### config.mk
export PLATFORM = ihp-sg13g2
export DESIGN_NAME = traffic_phase_scheduler_flat
export DESIGN_NICKNAME = d
export VERILOG_FILES = /design/src/rtl/traffic_phase_scheduler_if.sv /design/src/rtl/traffic_phase_scheduler.sv /design/src/flat_wrapper.sv
export SDC_FILE = /design/constraint.sdc
export NUM_CORES = 1
export LEC_CHECK = 0
export BUFFER_PORTS_ARGS = -buffer_cell sg13g2_buf_2
export CORE_AREA = 18 18 81 84
export CTS_BUF_LIST = sg13g2_buf_8
export DETAILED_ROUTE_END_ITERATION = 10
export DIE_AREA = 0 0 99 102
export PLACE_DENSITY = 0.73
export SLEW_MARGIN = 20
export SYNTH_ARGS = -nofsm -noshare
export SYNTH_HDL_FRONTEND = slang
export SYNTH_SLANG_ARGS = --single-unit
export TNS_END_PERCENT = 50
### constraint.sdc
create_clock -name clk -period 3.49 [get_ports clk]
set_input_delay 0.698 -clock clk [delete_from_list [all_inputs] [get_ports clk]]
set_output_delay 0.698 -clock clk [all_outputs]
set_load 0.03 [all_outputs]
### src/rtl/traffic_phase_scheduler_if.sv
// Request inputs, lamp/walk outputs and debug phase of the NS/EW phase scheduler.
// EMERGENCY_PREEMPT_EN adds the emg_req / emg_dir preemption inputs.
interface traffic_phase_scheduler_if;
    logic       tick;
    logic       ns_req;
    logic       ew_req;
    logic       ns_ped_req;
    logic       ew_ped_req;
    logic [2:0] ns_light;
    logic [2:0] ew_light;
    logic       ns_walk;
    logic       ew_walk;
    logic [2:0] phase;
`ifdef EMERGENCY_PREEMPT_EN
    logic       emg_req;
    logic       emg_dir;

    modport master (output tick, ns_req, ew_req, ns_ped_req, ew_ped_req, emg_req, emg_dir,
                    input  ns_light, ew_light, ns_walk, ew_walk, phase);
    modport slave  (input  tick, ns_req, ew_req, ns_ped_req, ew_ped_req, emg_req, emg_dir,
                    output ns_light, ew_light, ns_walk, ew_walk, phase);
`else
    modport master (output tick, ns_req, ew_req, ns_ped_req, ew_ped_req,
                    input  ns_light, ew_light, ns_walk, ew_walk, phase);
    modport slave  (input  tick, ns_req, ew_req, ns_ped_req, ew_ped_req,
                    output ns_light, ew_light, ns_walk, ew_walk, phase);
`endif
endinterface

### src/rtl/traffic_phase_scheduler.sv
// Demand-actuated NS/EW intersection phase scheduler advancing on a 1 Hz tick strobe.
// Define EMERGENCY_PREEMPT_EN to enable emergency-vehicle preemption.
module traffic_phase_scheduler #(
    parameter int MIN_GREEN    = 10,
    parameter int MAX_GREEN    = 30,
    parameter int YELLOW_TIME  = 5,
    parameter int ALL_RED_TIME = 2,
    parameter int WALK_TIME    = 8,
    parameter int TW           = 6
) (
    input logic                      clk,
    input logic                      rst_n,
    traffic_phase_scheduler_if.slave bus
);
    typedef enum logic [2:0] {
        NS_GREEN  = 3'd0,
        NS_YELLOW = 3'd1,
        RED_TO_EW = 3'd2,
        EW_GREEN  = 3'd3,
        EW_YELLOW = 3'd4,
        RED_TO_NS = 3'd5
    } state_t;

    localparam logic [TW:0]   MIN_G  = (TW+1)'(MIN_GREEN);
    localparam logic [TW:0]   MAX_G  = (TW+1)'(MAX_GREEN);
    localparam logic [TW:0]   YEL_T  = (TW+1)'(YELLOW_TIME);
    localparam logic [TW:0]   RED_T  = (TW+1)'(ALL_RED_TIME);
    localparam logic [TW:0]   WALK_T = (TW+1)'(WALK_TIME);
    localparam logic [TW-1:0] MAX_C  = TW'(MAX_GREEN);
    localparam logic [TW-1:0] ZERO_C = {TW{1'b0}};

    state_t        state_r, state_s;
    logic [TW-1:0] cnt_r, cnt_s, grn_cnt_s;
    logic [TW:0]   nxt_s;
    logic          ns_ped_pend_r, ns_ped_pend_s, ew_ped_pend_r, ew_ped_pend_s;
    logic          walk_active_r, walk_active_s;
    logic          ns_dem_s, ew_dem_s, ns_go_s, ew_go_s;
    logic          ns_enter_s, ew_enter_s;
    logic          emg_to_ns_s, emg_to_ew_s, emg_on_s;

`ifdef EMERGENCY_PREEMPT_EN
    assign emg_to_ns_s = bus.emg_req & ~bus.emg_dir;
    assign emg_to_ew_s = bus.emg_req &  bus.emg_dir;
    assign emg_on_s    = bus.emg_req;
`else
    assign emg_to_ns_s = 1'b0;
    assign emg_to_ew_s = 1'b0;
    assign emg_on_s    = 1'b0;
`endif

    assign ns_dem_s  = bus.ns_req | ns_ped_pend_r;
    assign ew_dem_s  = bus.ew_req | ew_ped_pend_r;
    assign nxt_s     = {1'b0, cnt_r} + {{TW{1'b0}}, 1'b1};
    // Green count saturates so a long rest never wraps back below MIN_GREEN.
    assign grn_cnt_s = (nxt_s > MAX_G) ? MAX_C : nxt_s[TW-1:0];

    // An emergency toward the crossing road forces the green out; one toward this road pins it.
    assign ns_go_s = emg_to_ew_s | (~emg_to_ns_s & (nxt_s >= MIN_G) & ew_dem_s &
                                    (~ns_dem_s | (nxt_s >= MAX_G)));
    assign ew_go_s = emg_to_ns_s | (~emg_to_ew_s & (nxt_s >= MIN_G) & ns_dem_s &
                                    (~ew_dem_s | (nxt_s >= MAX_G)));

    // Latches clear on entry to their own green; a press on that same clock re-arms for the next green.
    assign ns_ped_pend_s = (ns_enter_s ? 1'b0 : ns_ped_pend_r) | bus.ns_ped_req;
    assign ew_ped_pend_s = (ew_enter_s ? 1'b0 : ew_ped_pend_r) | bus.ew_ped_req;

    // Next state, phase counter and walk qualifier; only illegal-state recovery ignores tick.
    always_comb begin
        state_s       = state_r;
        cnt_s         = cnt_r;
        walk_active_s = walk_active_r;
        ns_enter_s    = 1'b0;
        ew_enter_s    = 1'b0;
        if (state_r > RED_TO_NS) begin
            state_s       = NS_GREEN;
            cnt_s         = ZERO_C;
            walk_active_s = 1'b0;
        end else if (bus.tick) begin
            case (state_r)
                NS_GREEN: begin
                    if (ns_go_s) begin
                        state_s       = NS_YELLOW;
                        cnt_s         = ZERO_C;
                        walk_active_s = 1'b0;
                    end else begin
                        cnt_s = grn_cnt_s;
                    end
                end
                NS_YELLOW: begin
                    if (nxt_s == YEL_T) begin
                        state_s = RED_TO_EW;
                        cnt_s   = ZERO_C;
                    end else begin
                        cnt_s = nxt_s[TW-1:0];
                    end
                end
                RED_TO_EW: begin
                    if (nxt_s == RED_T) begin
                        state_s       = EW_GREEN;
                        cnt_s         = ZERO_C;
                        ew_enter_s    = 1'b1;
                        walk_active_s = ew_ped_pend_r;
                    end else begin
                        cnt_s = nxt_s[TW-1:0];
                    end
                end
                EW_GREEN: begin
                    if (ew_go_s) begin
                        state_s       = EW_YELLOW;
                        cnt_s         = ZERO_C;
                        walk_active_s = 1'b0;
                    end else begin
                        cnt_s = grn_cnt_s;
                    end
                end
                EW_YELLOW: begin
                    if (nxt_s == YEL_T) begin
                        state_s = RED_TO_NS;
                        cnt_s   = ZERO_C;
                    end else begin
                        cnt_s = nxt_s[TW-1:0];
                    end
                end
                RED_TO_NS: begin
                    if (nxt_s == RED_T) begin
                        state_s       = NS_GREEN;
                        cnt_s         = ZERO_C;
                        ns_enter_s    = 1'b1;
                        walk_active_s = ns_ped_pend_r;
                    end else begin
                        cnt_s = nxt_s[TW-1:0];
                    end
                end
                default: begin
                    state_s       = NS_GREEN;
                    cnt_s         = ZERO_C;
                    walk_active_s = 1'b0;
                end
            endcase
        end else begin
            cnt_s = cnt_r;
        end
    end

    // Phase state, counter, pedestrian latches and walk qualifier.
    always_ff @(posedge clk) begin
        if (!rst_n) begin
            state_r       <= NS_GREEN;
            cnt_r         <= ZERO_C;
            ns_ped_pend_r <= 1'b0;
            ew_ped_pend_r <= 1'b0;
            walk_active_r <= 1'b0;
        end else begin
            state_r       <= state_s;
            cnt_r         <= cnt_s;
            ns_ped_pend_r <= ns_ped_pend_s;
            ew_ped_pend_r <= ew_ped_pend_s;
            walk_active_r <= walk_active_s;
        end
    end

    // Lamp decode from the registered state.
    always_comb begin
        bus.ns_light = 3'b100;
        bus.ew_light = 3'b100;
        case (state_r)
            NS_GREEN:  bus.ns_light = 3'b001;
            NS_YELLOW: bus.ns_light = 3'b010;
            EW_GREEN:  bus.ew_light = 3'b001;
            EW_YELLOW: bus.ew_light = 3'b010;
            default: begin
                bus.ns_light = 3'b100;
                bus.ew_light = 3'b100;
            end
        endcase
    end

    assign bus.phase   = state_r;
    assign bus.ns_walk = (state_r == NS_GREEN) & walk_active_r & ({1'b0, cnt_r} < WALK_T) & ~emg_on_s;
    assign bus.ew_walk = (state_r == EW_GREEN) & walk_active_r & ({1'b0, cnt_r} < WALK_T) & ~emg_on_s;
endmodule
### src/flat_wrapper.sv
// flat-port wrapper written by rule: the top's interface ports become plain ports
module traffic_phase_scheduler_flat 
#(
    parameter int MIN_GREEN    = 10,
    parameter int MAX_GREEN    = 30,
    parameter int YELLOW_TIME  = 5,
    parameter int ALL_RED_TIME = 2,
    parameter int WALK_TIME    = 8,
    parameter int TW           = 6
)
  (clk, rst_n, bus_tick, bus_ns_req, bus_ew_req, bus_ns_ped_req, bus_ew_ped_req, bus_ns_light, bus_ew_light, bus_ns_walk, bus_ew_walk, bus_phase);
  traffic_phase_scheduler_if bus_i ();
  input logic clk;
  input logic rst_n;
  input wire logic [$bits(bus_i.tick)-1:0] bus_tick;
  input wire logic [$bits(bus_i.ns_req)-1:0] bus_ns_req;
  input wire logic [$bits(bus_i.ew_req)-1:0] bus_ew_req;
  input wire logic [$bits(bus_i.ns_ped_req)-1:0] bus_ns_ped_req;
  input wire logic [$bits(bus_i.ew_ped_req)-1:0] bus_ew_ped_req;
  output wire logic [$bits(bus_i.ns_light)-1:0] bus_ns_light;
  output wire logic [$bits(bus_i.ew_light)-1:0] bus_ew_light;
  output wire logic [$bits(bus_i.ns_walk)-1:0] bus_ns_walk;
  output wire logic [$bits(bus_i.ew_walk)-1:0] bus_ew_walk;
  output wire logic [$bits(bus_i.phase)-1:0] bus_phase;
  assign bus_i.tick = bus_tick;
  assign bus_i.ns_req = bus_ns_req;
  assign bus_i.ew_req = bus_ew_req;
  assign bus_i.ns_ped_req = bus_ns_ped_req;
  assign bus_i.ew_ped_req = bus_ew_ped_req;
  assign bus_ns_light = bus_i.ns_light;
  assign bus_ew_light = bus_i.ew_light;
  assign bus_ns_walk = bus_i.ns_walk;
  assign bus_ew_walk = bus_i.ew_walk;
  assign bus_phase = bus_i.phase;
  traffic_phase_scheduler #(.MIN_GREEN(MIN_GREEN), .MAX_GREEN(MAX_GREEN), .YELLOW_TIME(YELLOW_TIME), .ALL_RED_TIME(ALL_RED_TIME), .WALK_TIME(WALK_TIME), .TW(TW)) u_core (.clk(clk), .rst_n(rst_n), .bus(bus_i));
endmodule
Yosys cells after proc, flatten, opt, wreduce, memory -nomap -nowiden
Index checks and enable logic that the tools add are counted.

Add/subtract/negate cells: 1. $lt $le $gt $ge: 5. Equal/unequal tests: 13. Multiplexer cells: 29. Bitwise gates (word level): 18. Reduce and logical (&&, ||, !) cells: 6.

Operators with widths (count): $mux W6 (5); $pmux W6 S4 (1); $mux W3 (6); $pmux W3 S6 (1); $mux W1 (13); $ne A2 B1 Y1 const B (6); $pmux W3 S2 (2); $and A1 B1 Y1 (8); $add A6 B1 Y7 const B (1); $eq A7 B2 Y1 const B (1); $eq A7 B3 Y1 const B (1); $ge A7 B4 Y1 const B (1); $ge A7 B5 Y1 const B (1); $gt A7 B5 Y1 const B (1); $reduce_and A7 Y1 (1); $eq A3 B2 Y1 const B (2); $eq A3 B3 Y1 const B (2); $lt A6 B4 Y1 const B (1); $or A1 B1 Y1 (6); $reduce_and A6 Y1 (1); $reduce_or A2 Y1 (3); $pmux W1 S5 (1); $not A1 Y1 (4); $eq A3 B1 Y1 const B (1); 2 further kinds (2).

Bits in registers: 12. Input port bits: 7. Output and inout bits: 11. Logic and storage cells: 77.

Longest topological paths before layout
Gate-level depths: netlist of run 1.

Depth after elaboration: 8. Mapped depth: 7. Gate-level depth less buffers: 6.

Least setup slack after synthesis of run 1
No wires, ideal clock.

Kind: reg2out. Start point: register u_core.state_r[1], in the netlist u_core.bus.phase[1]. End point: output bus_ns_walk. Arrival time: 1.036 ns. Required time: 2.792 ns. Slack: 1.756 ns. Cell stages (with the launch flop): 5. Buffers on the path: 1. Cell sequence: dfrbpq_1 buf_1 nor2_1 inv_1 nor3_1.

Word-level cells in the longest chain between the ends: 3.

RTL lines: start, declared (RTL line traffic_phase_scheduler.sv:32) `state_t state_r, state_s;`; start signal, assigned (RTL line traffic_phase_scheduler.sv:154) `state_r <= state_s;`; $logic_not A3 Y1 (RTL line traffic_phase_scheduler.sv:179) `assign bus.ns_walk = (state_r == NS_GREEN) & walk_active_r & ({1'b0, cnt_r} < WALK_T) & ~emg_on_s;`; $and A1 B1 Y1 (2 in series) (RTL line traffic_phase_scheduler.sv:179); end, declared (RTL line flat_wrapper.sv:22) `output wire logic [$bits(bus_i.ns_walk)-1:0] bus_ns_walk;`.

Every way passes these cells.

Final worst setup path of run 1
Start point: register u_core.state_r[2], in the netlist u_core.bus.phase[2]. End point: output bus_ew_light[2].

Word-level cells in the longest chain between the ends: 2. Elaborated cells on any way between the ends: 3. Those cells by class: 2 x eq/ne; 1 x mux.

RTL lines: $eq A3 B3 Y1 or $eq A3 B2 Y1 (tied branches) (RTL line traffic_phase_scheduler.sv:166) `case (state_r)`; $pmux W3 S2 * (RTL line traffic_phase_scheduler.sv:166); end, declared (RTL line flat_wrapper.sv:21) `output wire logic [$bits(bus_i.ew_light)-1:0] bus_ew_light;`.

Mark *: on every way between the ends. The rest lies on a longest branch, timed or not.

==> qor.yml, run 1 <==
outcome: "finished, final reports clean"
antenna_found_initial: 0
worstPathMaxFanout: 8
min_period_ns: 1.68
crit_required_ns: 2.79
maxSlewViolCount: 0
cts-buffers-inserted: 3
yosysTopAreaCell: "dfrbpq_1"
synth_warnings: 1
final_hold_viol_count: 0
max-cap-violations: 0
crit_start: "u_core.bus.phase[2]"
power_frac_comb_pct: 7.5
switching_share_pct: 16.8
route.final.wire_length_mm: 3.93
ys_ff_latch: 12
dr.first_iter.drc_count: 160
power_density_nw_per_um2: 149
post_synth_main_area_contributors: "dfrbpq_1 32%, nor2_1 10%, o21ai_1 9.4%"
tns_ns: 0
antenna_cells: 0
clkTransAtPathRegs_ns: 0.03
dpl-instance-area_um2: 2050
vias_per_cell: 6.39
die_w_um: 99
path_class: "reg2out"
drcViolationCount: 0
cts.path.max_buffers: 2
grt_max_degree: 9
port_buffers: 17
worstSetupEndpoint: "bus_ew_light[2]"
fin_skew_ns: 0.00202
die_area_um2: 10100
final_cell_mix: "26 x nor2_1, 19 x o21ai_1, 17 x buf_2"
worstReg2RegEnd: "u_core.bus.phase[0]"
wl_per_cell_um: 22.1
r2r-start: "u_core.bus.phase[2]"
synth_flop_cell: "dfrbpq_1"
final_nets: 187
taps: 0
arrival_ns: 0.98
setup_ws_ns: 1.81
pwr-share-clk_pct: 31.3
gr-total-overflow: 0
fill_cells: 256
seqPwrFrac_pct: 61.2
critPathCaptureType: "output pin"
grt_pass1_wl_mm: 6.42
fmax_mhz: 595
layout_commonest_cell: "nor2_1"
ff_latch_area_um2: 588
rows: 17
cts_setup_buffers: 0
hold_buffers: 0
hpwl_mm: 3.15
worstSkewPairLatency_ns: 0.13
synth_area_um2: 1830
drive_above_1_share_pct: 13.5
root_buffer: "buf_8"
seq_area_frac_synth_pct: 32.1
r2r_slack_ns: 1.98
ant_nets: 0
place.gp.congestion: 0.468
syn_inst: 146
pin_count: 18
hp-class: "reg2reg"
syn_avg_cell_area_um2: 12.6
grt.total_usage_pct: 5.66
ff2ff_path_depth: 7
netSwitchingPower_mw: 0.0531
p_leak_nw: 123
cts_resized: 0
yosysUniqueCellTypes: 31
grt_setup_unrepaired: "false"
post-route-util_pct: 53.0
whs_ns: 0.302
dp_worst_setup_slack_ns: 1.71
fin_crit_sh_pct: 48.2
yosysTopAreaCellShare_pct: 32.1
fp.coreArea_um2: 4010
grt_pass1_vias: 1094
syn2layout_area_growth_pct: 15.9
via_count: 1137
start_util_pct: 45.7
die_h_um: 102
worst_slew_pin_slew_ns: 0.301
irDropWorstVdd_mv: 1.13
h-tree-depth: 1
finalSetupViolCount: 0
multiInputGateArea_um2: 1110
cts.sinks: 12
p_int_mw: 0.262
tritoncts: "done"
detail_route.first_pass.iterations: 4
fin_area_um2: 2120
cp-start-kind: "flip-flop"
timing.slew.headroom_pct: 88.0
drv_fanout: 0
kinds of logic (layout without fill, tap and decap cells):
family	Yosys count	count (layout)	share of synthesized area, %
buffers and inverters	17	38	6.83
AOI/OAI and AO/OA	38	38	20.2
DFF	12	12	32.1
xor gates and xnor gates	3	3	2.38
muxes	2	2	1.98
and+or+nand+nor	73	73	36.1
other	1	12	0.396
flip-flops by register name, summed over array words and instances (netlist names):
| signal | count |
|---|---|
| u_core.ew_ped_pend_r | 1 |
| u_core.bus.phase | 3 |
| u_core.walk_active_r | 1 |
| u_core.ns_ped_pend_r | 1 |
| u_core.cnt_r | 6 |
metrics by stage:
step | power (mW) | instances
after floorplan | 0.210 | 157
after global placement | 0.217 | 175
after detailed placement | 0.218 | 175
after CTS | 0.319 | 178
after global routing | 0.329 | 178
final | 0.316 | 178
layout make-up:
type	instances	area share, %
Timing Repair Buffer	24	9.65
Tie cell	12	4.10
Clock buffer	3	3.33
Inverter	11	2.90
Sequential cell	12	27.7
Multi-Input combinational cell	116	52.3
synthesized netlist by cell type (2+ instances only):
library cell  number
a21oi_1           12
a221oi_1           3
a22oi_1            3
and2_1             5
and3_1             2
buf_1              3
buf_2              2
dfrbpq_1          12
inv_1             10
mux2_1             2
nand2_1            8
nand2b_1           3
nand3_1            6
nand3b_1           2
nand4_1            2
nor2_1            26
nor2b_1            4
nor3_1             5
nor3_2             2
nor4_1             3
o21ai_1           19
or2_1              2
xnor2_1            2
worst max-delay path, stage by stage, from the launching register on:
cell and delay (ns):
dfrbpq_1 0.19, buf_1 0.14, nand3b_1 0.26, inv_2 0.10, nor2_1 0.05, buf_2 0.11
how the worst min path moves through the flow:
stage,from,to,slack (ns),cells after the start
after detailed placement,u_core.walk_active_r,u_core.walk_active_r,0.30,2
after global routing,u_core.walk_active_r,u_core.walk_active_r,0.33,2
after floorplan,u_core.walk_active_r,u_core.walk_active_r,0.27,2
after CTS,u_core.walk_active_r,u_core.walk_active_r,0.31,2
final,u_core.walk_active_r,u_core.walk_active_r,0.30,2
after global placement,u_core.walk_active_r,u_core.walk_active_r,0.29,2
power by group through the flow:
stage / Combinational [mW] / Clock [mW] / Sequential [mW]
final: 0.0237 / 0.0987 / 0.193
after CTS: 0.0232 / 0.103 / 0.193
after detailed placement: 0.0231 / 0 / 0.195
after global placement: 0.0224 / 0 / 0.195
after global routing: 0.0269 / 0.109 / 0.193
after floorplan: 0.0157 / 0 / 0.194
per-layer routing:
layer | GRT usage (%) | wire length (um)
Metal5 | 0 | 0
Metal4 | 0 | 246
Metal3 | 8.66 | 1750
Metal2 | 14.6 | 1930
No activity file was read; power rests on OpenSTA's default activity.
==> inputs of run 2 (changes only) <==
==> constraint.sdc (replaced) <==
create_clock -name clk -period 1.7 [get_ports clk]
set_input_delay 0.34 -clock clk [delete_from_list [all_inputs] [get_ports clk]]
set_output_delay 0.34 -clock clk [all_outputs]
set_load 0.03 [all_outputs]
==> qor.yml, run 2 (synthesized netlist as in run 1, its figures left out) <==
place.gp.congestion: 0.476  # +1.7%
pin_count: 18  # unchanged
crit_required_ns: 1.71  # -1.08 ns
grt_pass1_vias: 1080  # -1.3%
largest_reg_flops: 6  # unchanged
vias_per_cell: 6.40  # +0.18%
power_density_nw_per_um2: 305  # +110%
cts.sinks: 12  # unchanged
path_class: "reg2reg"
irDropWorstVdd_mv: 1.36  # +21%
grtUsagemetal3_pct: 8.32  # -0.33 points
tns_ns: 0  # unchanged
grt_max_degree: 9  # unchanged
hpwl_mm: 3.16  # +0.24%
dpl-instance-area_um2: 2050  # unchanged
worst_slew_pin_slew_ns: 0.296  # -0.00538 ns
wl_metal2_mm: 1.93  # unchanged
critPathCaptureType: "flip-flop"
detail_route.first_pass.iterations: 4  # unchanged
grt_pass1_wl_mm: 6.65  # +3.6%
min_period_ns: 1.45
fp.coreArea_um2: 4010  # unchanged
ff_latch_area_um2: 588  # unchanged
drcViolationCount: 0  # unchanged
maxSlewViolCount: 0  # unchanged
grtUsagemetal4_pct: 0.658  # +0.66 points
arrival_ns: 1.46  # +0.48 ns
path_delay_family: "simple AND/OR/NAND/NOR gates"
finalSetupViolCount: 0  # unchanged
h-tree-depth: 1  # unchanged
worstSkewPairLatency_ns: 0.13  # about the same
max_stage_delay_ns: 0.28  # +0.02 ns
cts-buffers-inserted: 3  # unchanged
grt_setup_unrepaired: "false"
route.metal4.wl_um: 389  # +58%
multiInputGateArea_um2: 1110  # unchanged
final_cell_mix: "26 x nor2_1, 19 x o21ai_1, 17 x buf_2"
wl_per_cell_um: 22.4  # +1.5%
via_count: 1139  # +0.18%
hp-class: "reg2reg"
drive_above_1_share_pct: 13.5  # unchanged
max-cap-violations: 0  # unchanged
clkTransAtPathRegs_ns: 0.03  # about the same
rows: 17  # unchanged
antenna_cells: 0  # unchanged
cp_num_buf_inv: 0  # -3
outcome: "finished, final reports clean"
dr.first_iter.drc_count: 101  # -37%
final_hold_viol_count: 0  # unchanged
worstPathMaxFanout: 7  # -1
gr-total-overflow: 0  # unchanged
ant_nets: 0  # unchanged
root_buffer: "buf_8"
die_h_um: 102  # unchanged
die_area_um2: 10100  # unchanged
fin_area_um2: 2120  # unchanged
cts.path.max_buffers: 2  # unchanged
timing.slew.headroom_pct: 88.2  # +0.21 points
layout_commonest_cell: "nor2_1"
antenna_found_initial: 0  # unchanged
fin_crit_sh_pct: 85.0
largest-register: "u_core.cnt_r"
cpMaxStageDelayCell: "dfrbpq_1"
grtUsagemetal2_pct: 15.4  # +0.85 points
final_nets: 187  # unchanged
tritoncts: "done"
crit_chain: "and3_1, a221oi_1, nor4_2, o21ai_1, nor3_1, mux2_1"
metal3WireLength_mm: 1.67  # -4.9%
route.final.wire_length_mm: 3.99  # +1.5%
fin_skew_ns: 0.00210  # +0.0000860 ns
fmax_mhz: 692
whs_ns: 0.299  # -0.00300 ns
die_w_um: 99  # unchanged
hold_buffers: 0  # unchanged
cts_setup_buffers: 0  # unchanged
syn2layout_area_growth_pct: 15.9  # unchanged
p_leak_nw: 125  # +1.9%
port_buffers: 17  # unchanged
cts_resized: 0  # unchanged
grt_busiest_layer: "Metal2"
start_util_pct: 45.7  # unchanged
taps: 0  # unchanged
grt.total_usage_pct: 5.90  # +0.24 points
drv_fanout: 0  # unchanged
fill_cells: 243  # -5.1%
cp-start-kind: "flip-flop"
## run 2: cell counts in the layout (fill, tap and decap cells not counted)
Identical to the previous run, type by type.
## run 2: per-layer routing
layer | share of wire (%) | vias to the layer above
Metal3 | 42 | 70
Metal4 | 9.8 | 0
Metal2 | 48 | 498
Metal5 | 0 | -
Metal1 | - | 571
## run 2: report_power, final
part           switching [mW]  total (mW)  internal [mW]
combinational          0.0302      0.0479         0.0176
sequential            0.00615       0.397          0.391
clock                  0.0734       0.204          0.130
## run 2: tightest hold or removal path, delay by kind of cell (launching register included)
kind,cells,cell delay (ns)
flops,1,0.18
compound gates,1,0.05
simple gates,1,0.04
## run 2: worst paths after layout
kind | cells past startpoint | end | start | slack, ns
worst max-delay path | 6 | u_core.bus.phase[0] | u_core.cnt_r[4] | 0.25
worst min-delay path | 2 | u_core.walk_active_r | u_core.walk_active_r | 0.30
worst max register to register | 6 | u_core.bus.phase[0] | u_core.cnt_r[4] | 0.25
worst min register to register | 2 | u_core.walk_active_r | u_core.walk_active_r | 0.30
## run 2: layout make-up
cell class | count | share of cell area [%]
Clock buffer | 3 | 3.33
Tie cell | 12 | 4.10
Multi-Input combinational cell | 116 | 52.3
Inverter | 11 | 2.90
Timing Repair Buffer | 24 | 9.65
Sequential cell | 12 | 27.7
## run 2: metrics by stage
step                power [mW]  instances  utilization [%]  setup slack [ns]
floorplan                0.431        157                -             0.247
global placement         0.445        175             51.2             0.310
detailed placement       0.447        175             51.2             0.288
CTS                      0.650        178             53.0             0.272
global route             0.668        178             53.0             0.115
finish                   0.649        178             53.0             0.254
==> inputs of run 3 (changes only) <==
--- a/config.mk
+++ b/config.mk
@@ -5,7 +5,7 @@
 export SDC_FILE = /design/constraint.sdc
 export NUM_CORES = 1
 export LEC_CHECK = 0
-export BUFFER_PORTS_ARGS = -buffer_cell sg13g2_buf_2
+export BUFFER_PORTS_ARGS = -buffer_cell sg13g2_buf_1
 export CORE_AREA = 18 18 81 84
 export CTS_BUF_LIST = sg13g2_buf_8
 export DETAILED_ROUTE_END_ITERATION = 10
==> qor.yml, run 3 (synthesized netlist as in run 1, its figures left out) <==
outcome: "finished, final reports clean"
cp_num_buf_inv: 0  # unchanged
critPathCaptureType: "flip-flop"
cts.path.max_buffers: 2  # unchanged
via_count: 1102  # -3.2%
grtUsagemetal2_pct: 14.6  # -0.85 points
crit_required_ns: 1.71  # about the same
pin_count: 18  # unchanged
port_buffers: 17  # unchanged
path_class: "reg2reg"
detail_route.first_pass.iterations: 4  # unchanged
largest_reg_flops: 6  # unchanged
grt_setup_unrepaired: "false"
cts.sinks: 12  # unchanged
place.gp.congestion: 0.474  # -0.38%
die_area_um2: 10100  # unchanged
final_hold_viol_count: 0  # unchanged
arrival_ns: 1.43  # -0.03 ns
post-route-util_pct: 52.2  # -0.77 points
fmax_mhz: 705  # +2.0%
cts_resized: 0  # unchanged
cts-buffers-inserted: 3  # unchanged
grt.total_usage_pct: 5.49  # -0.42 points
h-tree-depth: 1  # unchanged
grt_busiest_layer: "Metal2"
tritoncts: "done"
hp-class: "reg2reg"
timing.slew.headroom_pct: 87.7  # -0.52 points
dp_worst_setup_slack_ns: 0.265  # -0.0233 ns
syn2layout_area_growth_pct: 14.3
drv_fanout: 0  # unchanged
gr-total-overflow: 0  # unchanged
whs_ns: 0.306  # +0.00616 ns
final_cell_mix: "26 x nor2_1, 24 x buf_1, 19 x o21ai_1"
ff2ff_path_depth: 6  # unchanged
die_w_um: 99  # unchanged
final_nets: 187  # unchanged
min_period_ns: 1.42  # -0.0278 ns
grt_max_degree: 9  # unchanged
drive_above_1_share_pct: 3.93  # -9.6 points
worstPathMaxFanout: 8  # +1
hpwl_mm: 3.02  # -4.5%
cp-start-kind: "flip-flop"
clkTransAtPathRegs_ns: 0.03  # about the same
max-cap-violations: 0  # unchanged
max_stage_delay_ns: 0.27  # about the same
fin_crit_sh_pct: 83.4  # -1.6 points
antenna_cells: 0  # unchanged
grtUsagemetal4_pct: 0  # -0.66 points
path_delay_family: "simple AND/OR/NAND/NOR gates"
finalSetupViolCount: 0  # unchanged
fin_skew_ns: 0.000465  # -0.00164 ns
worstReg2RegEnd: "u_core.bus.phase[0]"
drcViolationCount: 0  # unchanged
multiInputGateArea_um2: 1110  # unchanged
root_buffer: "buf_8"
crit_chain: "and3_1, a221oi_1, nor4_2, o21ai_1, nor3_1, mux2_1"
ant_nets: 0  # unchanged
grt_pass1_wl_mm: 6.29  # -5.4%
dr.first_iter.drc_count: 122  # +21%
hold_buffers: 0  # unchanged
rows: 17  # unchanged
irDropWorstVdd_mv: 2.74  # +100%
p_leak_nw: 123  # -1.7%
largest-register: "u_core.cnt_r"
hold_start: "u_core.walk_active_r"
r2r_slack_ns: 0.28  # +0.03 ns
grtUsagemetal3_pct: 8.03  # -0.30 points
maxSlewViolCount: 0  # unchanged
setup_ws_ns: 0.282  # +0.0278 ns
antenna_found_initial: 0  # unchanged
cts_setup_buffers: 0  # unchanged
cpMaxStageDelayCell: "dfrbpq_1"
grt_pass1_vias: 1075  # -0.46%
holdPathEnd: "u_core.walk_active_r"
r2r-start: "u_core.cnt_r[3]"
start_util_pct: 45.7  # unchanged
route.final.wire_length_mm: 3.76  # -5.7%
fp.coreArea_um2: 4010  # unchanged
taps: 0  # unchanged
layout_commonest_cell: "nor2_1"
fill_cells: 257  # +5.8%
vias_per_cell: 6.19  # -3.2%
min_path_cells: 2  # unchanged
wl_per_cell_um: 21.1  # -5.7%
die_h_um: 102  # unchanged
tns_ns: 0  # unchanged
worst_slew_pin_slew_ns: 0.309  # +0.0129 ns
ff_latch_area_um2: 588  # unchanged
worstSkewPairLatency_ns: 0.13  # about the same
power_density_nw_per_um2: 308  # +0.74%
run 3: cell types whose count changed in the layout (fill, tap and decap cells not counted):
cell   delta
buf_1    +17
buf_2    -17
run 3: worst register-to-register path: stages, from the launching register on:
cell and delay, ns:
dfrbpq_1 0.27, and3_1 0.20, a221oi_1 0.10, nor4_2 0.17, o21ai_1 0.20, nor3_1 0.16
mux2_1 0.19
run 3: final cells by class:
cell class | count | area share [%]
clock buffer | 3 | 3.38
inverter | 11 | 2.95
multi-input combinational | 116 | 53.1
sequential | 12 | 28.1
tie | 12 | 4.16
timing repair buffer | 24 | 8.32
run 3: worst max-delay path by stage:
stage	startpoint	to	slack (ns)	cells after the start
after floorplan	u_core.bus.phase[2]	u_core.bus.phase[0]	0.25	6
after global placement	bus_ew_req	u_core.bus.phase[0]	0.31	7
after detailed placement	bus_ew_req	u_core.bus.phase[0]	0.26	7
after CTS	u_core.bus.phase[1]	u_core.bus.phase[0]	0.29	6
after global routing	u_core.bus.phase[1]	u_core.bus.phase[0]	0.11	6
final	u_core.cnt_r[3]	u_core.bus.phase[0]	0.28	6
run 3: metrics by stage:
step / total power, mW / cell area (um^2) / instances
after floorplan: 0.431 / 1910 / 157
after global placement: 0.444 / 2020 / 175
after detailed placement: 0.446 / 2020 / 175
after CTS: 0.651 / 2090 / 178
after global routing: 0.667 / 2090 / 178
final: 0.644 / 2090 / 178
run 3: power by group:
| part | total [mW] | internal [mW] | switching, mW |
|---|---|---|---|
| registers | 0.397 | 0.391 | 0.00608 |
| clock network | 0.200 | 0.130 | 0.0702 |
| logic | 0.0465 | 0.0162 | 0.0303 |
| total | 0.644 | 0.537 | 0.107 |
run 3: routing by layer:
layer   share of wire, %  routed length (um)
Metal5                 0                   0
Metal2                49                1840
Metal4               6.8                 254
Metal3                44                1660
